$ cat config.mk
export PLATFORM = ihp-sg13g2
export DESIGN_NAME = scratch_pad_dumper
export DESIGN_NICKNAME = d
export VERILOG_FILES = /design/src/rtl/scratch_pad_dumper.sv
export SDC_FILE = /design/constraint.sdc
export NUM_CORES = 1
export LEC_CHECK = 0
export BUFFER_PORTS_ARGS = -buffer_cell sg13g2_buf_2
export CAP_MARGIN = 25
export CORE_ASPECT_RATIO = 0.6
export CORE_MARGIN = 18
export CORE_UTILIZATION = 50
export CTS_CLUSTER_SIZE = 6
export DETAILED_ROUTE_END_ITERATION = 12
export PLACE_DENSITY_LB_ADDON = 0.12
export REMOVE_ABC_BUFFERS = 1
export SLEW_MARGIN = 0
export SYNTH_ARGS = -nofsm -noshare
export SYNTH_HDL_FRONTEND = slang
export SYNTH_SLANG_ARGS = --single-unit
$ cat constraint.sdc
create_clock -name clock -period 1.65 [get_ports clock]
set_input_delay 0.495 -clock clock [delete_from_list [all_inputs] [get_ports clock]]
set_output_delay 0.495 -clock clock [all_outputs]
set_load 0.005 [all_outputs]
$ cat src/rtl/scratch_pad_dumper.sv
// Streams a word range of a ScratchPadMem bank out as bytes, LSB first, over a valid/ready channel.
// Define SCRATCH_PAD_DUMPER_CHECKSUM_EN to append an 8-bit running-sum byte after the last data byte.
module scratch_pad_dumper #(
  parameter int COUNT_W = 16
) (
  input  logic               clock,
  input  logic               reset,
  input  logic               io_start,
  input  logic [31:0]        io_baseAddress,
  input  logic [COUNT_W-1:0] io_wordCount,
  output logic [31:0]        io_rdAddress,
  input  logic [31:0]        io_rdData,
  output logic               io_txValid,
  input  logic               io_txReady,
  output logic [7:0]         io_txData,
  output logic               io_busy,
  output logic               io_done
);

  typedef enum logic [2:0] {
    IDLE  = 3'd0,
    FETCH = 3'd1,
    LOAD  = 3'd2,
    SEND  = 3'd3,
`ifdef SCRATCH_PAD_DUMPER_CHECKSUM_EN
    CSUM  = 3'd4,
`endif
    DONE  = 3'd5
  } stateType;

  stateType           stateReg, stateNext;
  logic [31:0]        addrReg, addrNext;
  logic [COUNT_W-1:0] remainingReg, remainingNext;
  logic [31:0]        bufferReg, bufferNext;
  logic [1:0]         idxReg, idxNext;
`ifdef SCRATCH_PAD_DUMPER_CHECKSUM_EN
  logic [7:0]         checksumReg, checksumNext;
`endif

  logic [7:0] laneBytes [4];
  logic       handshake;

  // Lane gi of the buffer is bank byte lane gi (lane 0 = bits 7:0).
  for (genvar gi = 0; gi < 4; gi++) begin : gLane
    assign laneBytes[gi] = bufferReg[8*gi +: 8];
  end

  assign handshake    = io_txValid & io_txReady;
  assign io_rdAddress = addrReg;
  assign io_busy      = (stateReg != IDLE);
  assign io_done      = (stateReg == DONE);

  always_ff @(posedge clock or negedge reset) begin
    if (!reset) begin
      stateReg     <= IDLE;
      addrReg      <= '0;
      remainingReg <= '0;
      bufferReg    <= '0;
      idxReg       <= '0;
`ifdef SCRATCH_PAD_DUMPER_CHECKSUM_EN
      checksumReg  <= '0;
`endif
    end else begin
      stateReg     <= stateNext;
      addrReg      <= addrNext;
      remainingReg <= remainingNext;
      bufferReg    <= bufferNext;
      idxReg       <= idxNext;
`ifdef SCRATCH_PAD_DUMPER_CHECKSUM_EN
      checksumReg  <= checksumNext;
`endif
    end
  end

  always_comb begin
    stateNext     = stateReg;
    addrNext      = addrReg;
    remainingNext = remainingReg;
    bufferNext    = bufferReg;
    idxNext       = idxReg;
`ifdef SCRATCH_PAD_DUMPER_CHECKSUM_EN
    checksumNext  = checksumReg;
`endif
    io_txValid    = 1'b0;
    io_txData     = 8'h00;

    case (stateReg)
      IDLE: begin
        if (io_start) begin
`ifdef SCRATCH_PAD_DUMPER_CHECKSUM_EN
          checksumNext = 8'h00;
`endif
          if (io_wordCount != '0) begin
            addrNext      = io_baseAddress & ~32'h3;
            remainingNext = io_wordCount;
            stateNext     = FETCH;
          end else begin
            stateNext = DONE;
          end
        end
      end

      FETCH: stateNext = LOAD;

      LOAD: begin
        bufferNext = io_rdData;
        idxNext    = 2'd0;
        stateNext  = SEND;
      end

      SEND: begin
        io_txValid = 1'b1;
        io_txData  = laneBytes[idxReg];
        if (handshake) begin
`ifdef SCRATCH_PAD_DUMPER_CHECKSUM_EN
          checksumNext = checksumReg + laneBytes[idxReg];
`endif
          idxNext = idxReg + 2'd1;
          if (idxReg == 2'd3) begin
            if (remainingReg == COUNT_W'(1)) begin
`ifdef SCRATCH_PAD_DUMPER_CHECKSUM_EN
              stateNext = CSUM;
`else
              stateNext = DONE;
`endif
            end else begin
              // 32-bit add wraps 0xFFFFFFFC back to 0 on its own.
              addrNext      = addrReg + 32'd4;
              remainingNext = remainingReg - COUNT_W'(1);
              stateNext     = FETCH;
            end
          end
        end
      end

`ifdef SCRATCH_PAD_DUMPER_CHECKSUM_EN
      CSUM: begin
        io_txValid = 1'b1;
        io_txData  = checksumReg;
        if (handshake) stateNext = DONE;
      end
`endif

      DONE: stateNext = IDLE;

      default: stateNext = IDLE;
    endcase
  end

endmodule

==> metrics.txt, run 1 <==
Buf/Inv on CP 2; RSZ-0062 raised after global routing no; most frequent cell after synthesis dfrbpq_1; initial antenna violation count 0; worst flop-to-flop path startpoint remainingReg[0]; CTS tree built; clock-pin slew on the worst setup and hold paths 0.03 ns; Synth top area share 0.488; register bit total from synthesis 83; Primary FF master, synth dfrbpq_1; area of the multi-input gates between 0.003 and 0.004 mm2; Critical Path RT approximately 1.2 ns; GPL Wtd Cong 0.525; cell total after placement around 660; max_cap viols 0; I/O pin total between 100 and 150; Metal3 routed WL roughly 9000 um; crit path cell chain buf_2 -> mux4_1 -> nor2b_1 -> buf_2; flip-flop and latch area 0.00407 mm2; min Tclk post-route 1.56 ns; xor/xnor share of the synthesized area 0; post-route cell area between 0.01 and 0.015 mm2; Hold Startpoint remainingReg[10]; PortBufs around 120; Fin. Hold Viols 0; fillcell total roughly 820; largest net degree at the start of global routing 17; slew margin rel. 0.852; wl on Metal2 9920 um; max-fanout violation count 1; first-pass GRT wire length 29900 um; DR vias between 4000 and 5000; wire per inst between 20 and 30 um; final-report max-slew violation count 0; worst setup path start idxReg[1]; CP startpoint kind flip-flop; Post-Syn Area per Cell 16.7 um2; Die Y approximately 140 um; NumNets Final 759; Final Non-Filler Cells roughly 690; placed cell areas 0.00979 mm2; Clock Sink Count a little over 80; highest clock rate 0.640 GHz; critical path endpoint category output pin; WL final ~19000 um; commonest cells in the synthesized netlist 83 x dfrbpq_1, 81 x o21ai_1, 40 x a21oi_1; Period Utilization, post-route 0.947; CP dominant cell by count buf_2; Final Power 0.00973 W; initial core utilization 0.510; Fin Setup TNS 0 ns; Final HPWL DP ~15000 um; Area Overhead vs Synth 27.6%; worst hold path class flip-flop to flip-flop; Via density a little over 6; power per cell area slightly above 900 mW/mm2; CTS Buf Count 17; Die ar. ~0.028 mm2; Final Core Density 0.651; H-tree Lvls 4; num rows 26; outcome finished with violations; setup bufs post-CTS 0; Synth area leaders dfrbpq_1 49%, o21ai_1 8.8%, mux2_1 7.0%; share of cells above drive strength 1 0.255; slowest cell on the critical path dfrbpq_1; Yosys top cell by area dfrbpq_1; yosys warns 1; Initial DRT Pass Iterations 4; maximum fanout along the worst path 8; Metal4 WL ~360 um; Antenna diodes 0; post-synthesis compound-gate area fraction 0.183; Setup Crit Path Kind flip-flop to output pin; clock buffer depth 2; initial DRC count roughly 280; Post-CTS Hold Fix Bufs 0; sequential area share after synthesis 0.488; Core ar. about 0.016 mm2; failing checks fanout limit; Die X ~200 um; Worst EP arrival between 1 and 1.5 ns; main combinational cell family by area after synthesis compound AO/OA/AOI/OAI gates; Crit path largest cell delay 0.28 ns; Slew @ Worst Pin about 0.37 ns; fraction of the mapped netlist area in simple logic gates 0.163; Syn Inst Count approximately 500; # setup viols final 0; post-synthesis instance area roughly 0.0083 mm2; leakage power between 400 and 500 nW; grt total ovfl 0; worst vdd rail ir drop ~27 mV; clock skew between 0.009 and 0.01 ns; Post-DRT Antenna Nets 0; drc violations 0; mux cell area share after synthesis 0.106; Top delay family on crit path flip-flops; CTS Root Buffer Type buf_8; GRT Resource Usage Total 0.0950; vias in the first global route roughly 4500; TAP cells 0; worst-skew pair later-pin latency roughly 0.3 ns; Yosys cell types 30
==> power by group <==
part | switching, W | total (W) | internal [W]
registers | 0.000498 | 0.00447 | 0.00398
logic | 0.00152 | 0.00311 | 0.00159
clock network | 0.000675 | 0.00215 | 0.00147
total | 0.00269 | 0.00973 | 0.00704
==> per-layer routing <==
| layer | up-vias | part of all wire | track usage |
|---|---|---|---|
| Metal4 | 0 | 0.019 | 0.00102 |
| Metal2 | 1964 | 0.52 | 0.236 |
| Metal1 | 2220 | - | - |
| Metal5 | - | 0 | 0 |
| Metal3 | 73 | 0.46 | 0.155 |
==> stage by stage <==
stage | setup WS (ns) | hold slack [ns]
after floorplan | -2.23 | 0.268
after global placement | 0.0129 | 0.281
after detailed placement | -0.0457 | 0.290
after CTS | 0.0256 | 0.304
after global routing | 0.0136 | 0.318
final | 0.0883 | 0.301
==> cell usage in the layout, fill, tap and decap left out, types with 9 or more instances in the layout <==
| master | n |
|---|---|
| buf_16 | 16 |
| nor2_1 | 25 |
| nor2b_1 | 11 |
| a22oi_1 | 31 |
| dfrbpq_1 | 82 |
| buf_1 | 43 |
| mux2_1 | 32 |
| inv_1 | 41 |
| o21ai_1 | 81 |
| and2_1 | 16 |
| nand2b_1 | 9 |
| a21oi_1 | 40 |
| nand2_1 | 21 |
| buf_2 | 143 |
| nor3_1 | 15 |
| nand3_1 | 19 |
==> logic make-up (layout without fill, tap and decap cells) <==
group / after synthesis / count (layout)
flops: 83 / 83
simple gates: 147 / 147
mux: 40 / 40
buf+inv: 68 / 255
other cells: 1 / 2
compound gates: 159 / 159
==> worst register-to-register path: cells and delay by family (launching register included) <==
family / cells / stage delay (ns)
compound gates: 2 / 0.22
simple gates: 4 / 0.93
flops: 1 / 0.21
==> repair_timing <==
action / CTS / global route
gates resized for setup: 3 / 2
gates cloned: 0 / 0
endpoints found under the setup margin: 9 / 5
==> final timing paths <==
| kind | endpoint | slack (ns) | cells after the start |
|---|---|---|---|
| setup / recovery | io_txData[4] | 0.09 | 4 |
| hold / removal | remainingReg[10] | 0.30 | 2 |
| setup reg to reg | remainingReg[12] | 0.17 | 6 |
| hold reg to reg | remainingReg[10] | 0.30 | 2 |
| max in group asynchronous | bufferReg[14] | 0.81 | 3 |
| min in group asynchronous | remainingReg[1] | 0.43 | 1 |
==> state kept, by name (all words and copies together), names as in the netlist <==
signal	count
idxReg	2
stateReg	3
io_rdAddress	30
bufferReg	32
remainingReg	16
==> area by class of cell <==
| cell class | instances | share of cell area |
|---|---|---|
| flip-flops and latches | 83 | 0.383 |
| multi-input cells | 346 | 0.354 |
| repair buffers | 197 | 0.170 |
| clock buffers | 17 | 0.0705 |
| inverters | 28 | 0.0143 |
| clock inverters | 13 | 0.00666 |
| tie cells | 2 | 0.00137 |
Power figures use the tool's default switching activity.
==> inputs of run 2 (changes only) <==
--- a/config.mk
+++ b/config.mk
@@ -13,6 +13,7 @@
 export CTS_CLUSTER_SIZE = 6
 export DETAILED_ROUTE_END_ITERATION = 12
 export PLACE_DENSITY_LB_ADDON = 0.12
+export RECOVER_POWER = 50
 export REMOVE_ABC_BUFFERS = 1
 export SLEW_MARGIN = 0
 export SYNTH_ARGS = -nofsm -noshare
==> run 2 against run 1 <==
  * The flow still finishes with violations (fanout limit)
  * Die area stayed put
  * Register-to-register slack worse by 0.02 ns
  * Wire length fell by 0.19%
  * Cell count unchanged
  * Largest power group unchanged
==> metrics.txt, run 2 (synthesized netlist as in run 1, its figures left out) <==
grt total ovfl 0; dpl ws -0.0457 ns; Min-Delay Endpoint remainingReg[10]; Worst EP arrival around 1.1 ns; DR vias between 4000 and 5000; most frequent cells in the layout 120 x buf_2, 82 x dfrbpq_1, 81 x o21ai_1; clock buffer depth 2; cell total after placement 656; share of cells above drive strength 1 0.220; NumNets Final approximately 760; clock skew about 0.0091 ns; WL final 19100 um; power per cell area slightly above 900 mW/mm2; CTS tree built; drc violations 0; RSZ-0062 raised after global routing no; initial core utilization 0.510; Fin. Hold Viols 0; Via density 6.24; R2R depth 7; GRT Resource Usage Total 0.0950; max-fanout violation count 1; reg2reg end io_rdAddress[22]; Final HPWL DP 14900 um; CTS Root Buffer Type buf_8; initial DRC count between 200 and 300; slew margin rel. 0.845; maximum fanout along the worst path 8; Slew @ Worst Pin between 0.3 and 0.4 ns; Post-DRT Antenna Nets 0; wire per inst 27.9 um; Largest register FFs 32; post-route cell area 0.0106 mm2; Fin Setup TNS 0 ns; Die X a little over 200 um; Critical Path RT roughly 1.2 ns; Initial DRT Pass Iterations 4; Most flops, register bufferReg; most common cell after layout, fill and taps aside buf_2; worst flop-to-flop path startpoint io_rdAddress[7]; first-pass GRT wire length approximately 30000 um; Hold Crit Depth 2; max_cap viols 0; failing checks fanout limit; worst vdd rail ir drop 26.8 mV; Post-CTS Hold Fix Bufs 0; Hold Startpoint remainingReg[10]; CTS Buf Count 17; largest net degree at the start of global routing 17; worst-skew pair later-pin latency around 0.30 ns; num rows 26; # setup viols final 0; critical path endpoint category output pin; Clock Sink Count 83; Period Utilization, post-route 0.949; Setup Crit Path Kind flip-flop to output pin; Antenna diodes 0; Die ar. approximately 0.028 mm2; r2r setup slk roughly 0.15 ns; Die Y ~140 um; initial antenna violation count 0; PortBufs 122; clock-pin slew on the worst setup and hold paths approximately 0.03 ns; outcome finished with violations; CP startpoint kind flip-flop; Final Non-Filler Cells ~690; worst hold path class flip-flop to flip-flop; min Tclk post-route between 1.5 and 2 ns; vias in the first global route roughly 4500; highest clock rate 0.639 GHz; TAP cells 0; leakage power between 400 and 500 nW; GPL Wtd Cong 0.525; I/O pin total between 100 and 150; Area Overhead vs Synth 27.0%; Core ar. between 0.015 and 0.02 mm2; H-tree Lvls 4; placed cell areas 0.00979 mm2; final-report max-slew violation count 0; final setup margin 0.0846 ns
run 2: cell count changes in the layout (fill, tap and decap cells not counted):
cell | before | now
buf_2 | 143 | 120
buf_4 | 7 | 6
buf_1 | 43 | 67
run 2: timing repair:
action | 4_1_cts | 5_1_grt
setup endpoints to repair | 9 | 5
setup buffers | 0 | 0
gates resized for setup | 3 | 2
run 2: metrics by stage:
stage | power (W) | utilization | hold WS, ns
4_1_cts | 0.00975 | 0.651 | 0.304
2_1_floorplan | 0.00620 | - | 0.268
3_3_place_gp | 0.00744 | 0.600 | 0.281
5_1_grt | 0.0102 | 0.648 | 0.316
6_report | 0.00969 | 0.648 | 0.301
3_5_place_dp | 0.00756 | 0.600 | 0.290
run 2: how the worst max path moves through the flow:
stage / startpoint / to / slack [ns]
3_5_place_dp: io_wordCount[2] / io_rdAddress[4] / -0.05
6_report: idxReg[1] / io_txData[3] / 0.08
2_1_floorplan: stateReg[0] / io_rdAddress[14] / -2.23
4_1_cts: stateReg[1] / io_txData[7] / 0.03
5_1_grt: stateReg[1] / io_txData[4] / 0.01
3_3_place_gp: io_wordCount[1] / io_rdAddress[14] / 0.01
run 2: area by class of cell:
type,instances,area [um2]
fill,827,5750
sequential,83,4070
multi-input combinational,346,3760
timing repair buffer,197,1760
clock buffer,17,749
inverter,28,152
clock inverter,13,70.8
tie,2,14.5
run 2: worst max-delay path: stages (launching register included):
cell      delay (ns)
dfrbpq_1        0.28
buf_2           0.19
mux4_1          0.16
nor2b_1         0.08
buf_2           0.08
run 2: report_power, final:
group	internal (W)	switching [W]
sequential	0.00398	0.000495
combinational	0.00155	0.00152
clock	0.00147	0.000676
run 2: per-layer routing:
metal,up-vias,global-route usage,wire length (um)
Metal1,2223,-,-
Metal2,1973,0.236,9900
Metal3,83,0.155,8860
Metal4,0,0.00102,360
Metal5,-,0,0
==> inputs of run 3 (changes only) <==
--- a/config.mk
+++ b/config.mk
@@ -6,10 +6,10 @@
 export NUM_CORES = 1
 export LEC_CHECK = 0
 export BUFFER_PORTS_ARGS = -buffer_cell sg13g2_buf_2
-export CAP_MARGIN = 25
+export CAP_MARGIN = 40
 export CORE_ASPECT_RATIO = 0.6
 export CORE_MARGIN = 18
-export CORE_UTILIZATION = 50
+export CORE_UTILIZATION = 49
 export CTS_CLUSTER_SIZE = 6
 export DETAILED_ROUTE_END_ITERATION = 12
 export PLACE_DENSITY_LB_ADDON = 0.12
==> constraint.sdc (replaced) <==
create_clock -name clock -period 1.4 [get_ports clock]
set_input_delay 0.42 -clock clock [delete_from_list [all_inputs] [get_ports clock]]
set_output_delay 0.42 -clock clock [all_outputs]
set_load 0.005 [all_outputs]
==> run 3 against run 2 <==
  * Worst setup slack got worse by 0.090 ns
  * The run ends with fanout limit, setup timing unresolved
  * Sequential power rose by 16%
  * Cell count rose by 8.2%
  * Hold slack got worse by 0.0032 ns
  * Power rose by 24%
  * Die area rose by 1.6%
  * Global-route usage fell by 0.28 points
  * Register-to-register slack got worse by 0.10 ns
  * Core utilization rose by 3.7 points
  * Combinational power rose by 38%
  * First-iteration DRC count fell by 1.2%
  * Critical path depth did not move
==> metrics.txt, run 3 (synthesized netlist as in run 1, its figures left out) <==
wire per inst approximately 27 um; Initial DRT Pass Iterations 4; slowest cell on the critical path mux4_1; Final Non-Filler Cells about 740; worst hold path class flip-flop to flip-flop; Hold Crit Depth 2; WL final between 15000 and 20000 um; critical path endpoint category output pin; Setup Crit Path Kind flip-flop to output pin; Final HPWL DP about 15000 um; # setup viols final 1; Fin Setup TNS -0.00555 ns; crit path cell chain buf_8 -> mux4_1 -> nor2b_2 -> buf_2; Antenna diodes 0; GRT Resource Usage Total 0.0922; power per cell area about 1100 mW/mm2; num rows 26; initial antenna violation count 0; max-fanout violation count 1; highest clock rate slightly above 0.7 GHz; CTS tree built; r2r setup slk about 0.050 ns; grt total ovfl 0; Most flops, register bufferReg; largest net degree at the start of global routing 17; Critical Path RT 0.98 ns; NumNets Final a little over 800; drc violations 0; worst-skew pair later-pin latency ~0.30 ns; Min-Delay Endpoint io_rdAddress[31]; maximum fanout along the worst path 6; most common cell after layout, fill and taps aside buf_2; vias in the first global route between 4000 and 5000; PortBufs about 120; clock skew ~0.0088 ns; Die Y 137 um; Period Utilization, post-route 1.00; CTS Root Buffer Type buf_8; CTS Buf Count 17; outcome finished with violations; reg2reg end io_rdAddress[27]; Worst EP arrival between 0.9 and 1 ns; clock buffer depth 2; max_cap viols 0; first-pass GRT wire length roughly 30000 um; cell total after placement around 700; H-tree Lvls 4; Hold Startpoint io_rdAddress[31]; worst flop-to-flop path startpoint io_rdAddress[13]; final-report max-slew violation count 0; CP startpoint kind flip-flop; worst vdd rail ir drop between 10 and 15 mV; Clock Sink Count just over 80; Via density ~6; Largest register FFs 32; failing checks fanout limit, setup timing; initial DRC count 252; fillcell total between 800 and 900; GPL Wtd Cong 0.518; Die X 204 um; Area Overhead vs Synth 35.8%; Post-DRT Antenna Nets 0; TAP cells 0; most frequent cells in the layout 134 x buf_2, 98 x buf_1, 81 x o21ai_1; leakage power about 400 nW; Post-CTS Hold Fix Bufs 0; Fin. Hold Viols 0; slew margin rel. 0.870; Core ar. around 0.017 mm2; I/O pin total ~130; min Tclk post-route 1.41 ns; Die ar. approximately 0.028 mm2; Slew @ Worst Pin 0.327 ns; DR vias 4480; final setup margin -0.00555 ns; RSZ-0062 raised after global routing yes; Crit path largest cell delay roughly 0.22 ns; clock-pin slew on the worst setup and hold paths 0.03 ns; R2R depth 7; initial core utilization 0.504; share of cells above drive strength 1 0.261
[run 3: critical path, delay by kind of cell, from the launching register on]
family / cells / cell delay [ns]
buffers and inverters: 2 / 0.17
DFF: 1 / 0.21
muxes: 1 / 0.22
and+or+nand+nor: 1 / 0.09
[run 3: what timing repair did]
item / in CTS / in global routing
gates resized for setup: 12 / 32
endpoints found under the setup margin: 12 / 53
setup buffers: 5 / 10
pin swaps: 2 / 15
[run 3: worst max path at each step]
stage / startpoint / endpoint / slack (ns)
4_1_cts: idxReg[0] / io_txData[1] / -0.03
5_1_grt: io_rdAddress[13] / io_rdAddress[27] / -0.06
3_5_place_dp: io_wordCount[2] / io_rdAddress[27] / -0.17
6_report: idxReg[0] / io_txData[1] / -0.006
3_3_place_gp: io_wordCount[2] / io_rdAddress[10] / -0.16
2_1_floorplan: stateReg[0] / io_rdAddress[14] / -2.48
[run 3: layout make-up]
class / instances / area (um2) / share of cell area
Sequential cell: 83 / 4070 / 0.360
Multi-Input combinational cell: 346 / 3840 / 0.340
Clock inverter: 13 / 70.8 / 0.00626
Inverter: 28 / 154 / 0.0136
Clock buffer: 17 / 749 / 0.0663
Tie cell: 2 / 14.5 / 0.00128
Timing Repair Buffer: 253 / 2400 / 0.212
[run 3: per-layer routing]
layer | GRT usage | wire [um] | vias to the layer above | part of all wire
Metal5 | 0 | 0 | - | 0
Metal4 | 0 | 393 | 0 | 0.020
Metal3 | 0.156 | 9280 | 86 | 0.47
Metal2 | 0.220 | 10000 | 2060 | 0.51
Metal1 | - | - | 2334 | -
[run 3: stage by stage]
step                      setup slack, ns  total power [W]  hold WS (ns)  cell area [um2]   util
after floorplan                     -2.48          0.00731         0.268             8000      -
after global placement             -0.156          0.00899         0.279            10200  0.616
after detailed placement           -0.167          0.00913         0.297            10200  0.616
after CTS                         -0.0276           0.0118         0.284            11100  0.672
after global routing              -0.0644           0.0126         0.283            11300  0.685
final                            -0.00555           0.0120         0.298            11300  0.685
[run 3: power breakdown]
| part | switching, W | internal (W) | total (W) |
|---|---|---|---|
| logic | 0.00200 | 0.00225 | 0.00425 |
| clock network | 0.000787 | 0.00174 | 0.00252 |
| registers | 0.000513 | 0.00469 | 0.00520 |
| total | 0.00330 | 0.00867 | 0.0120 |
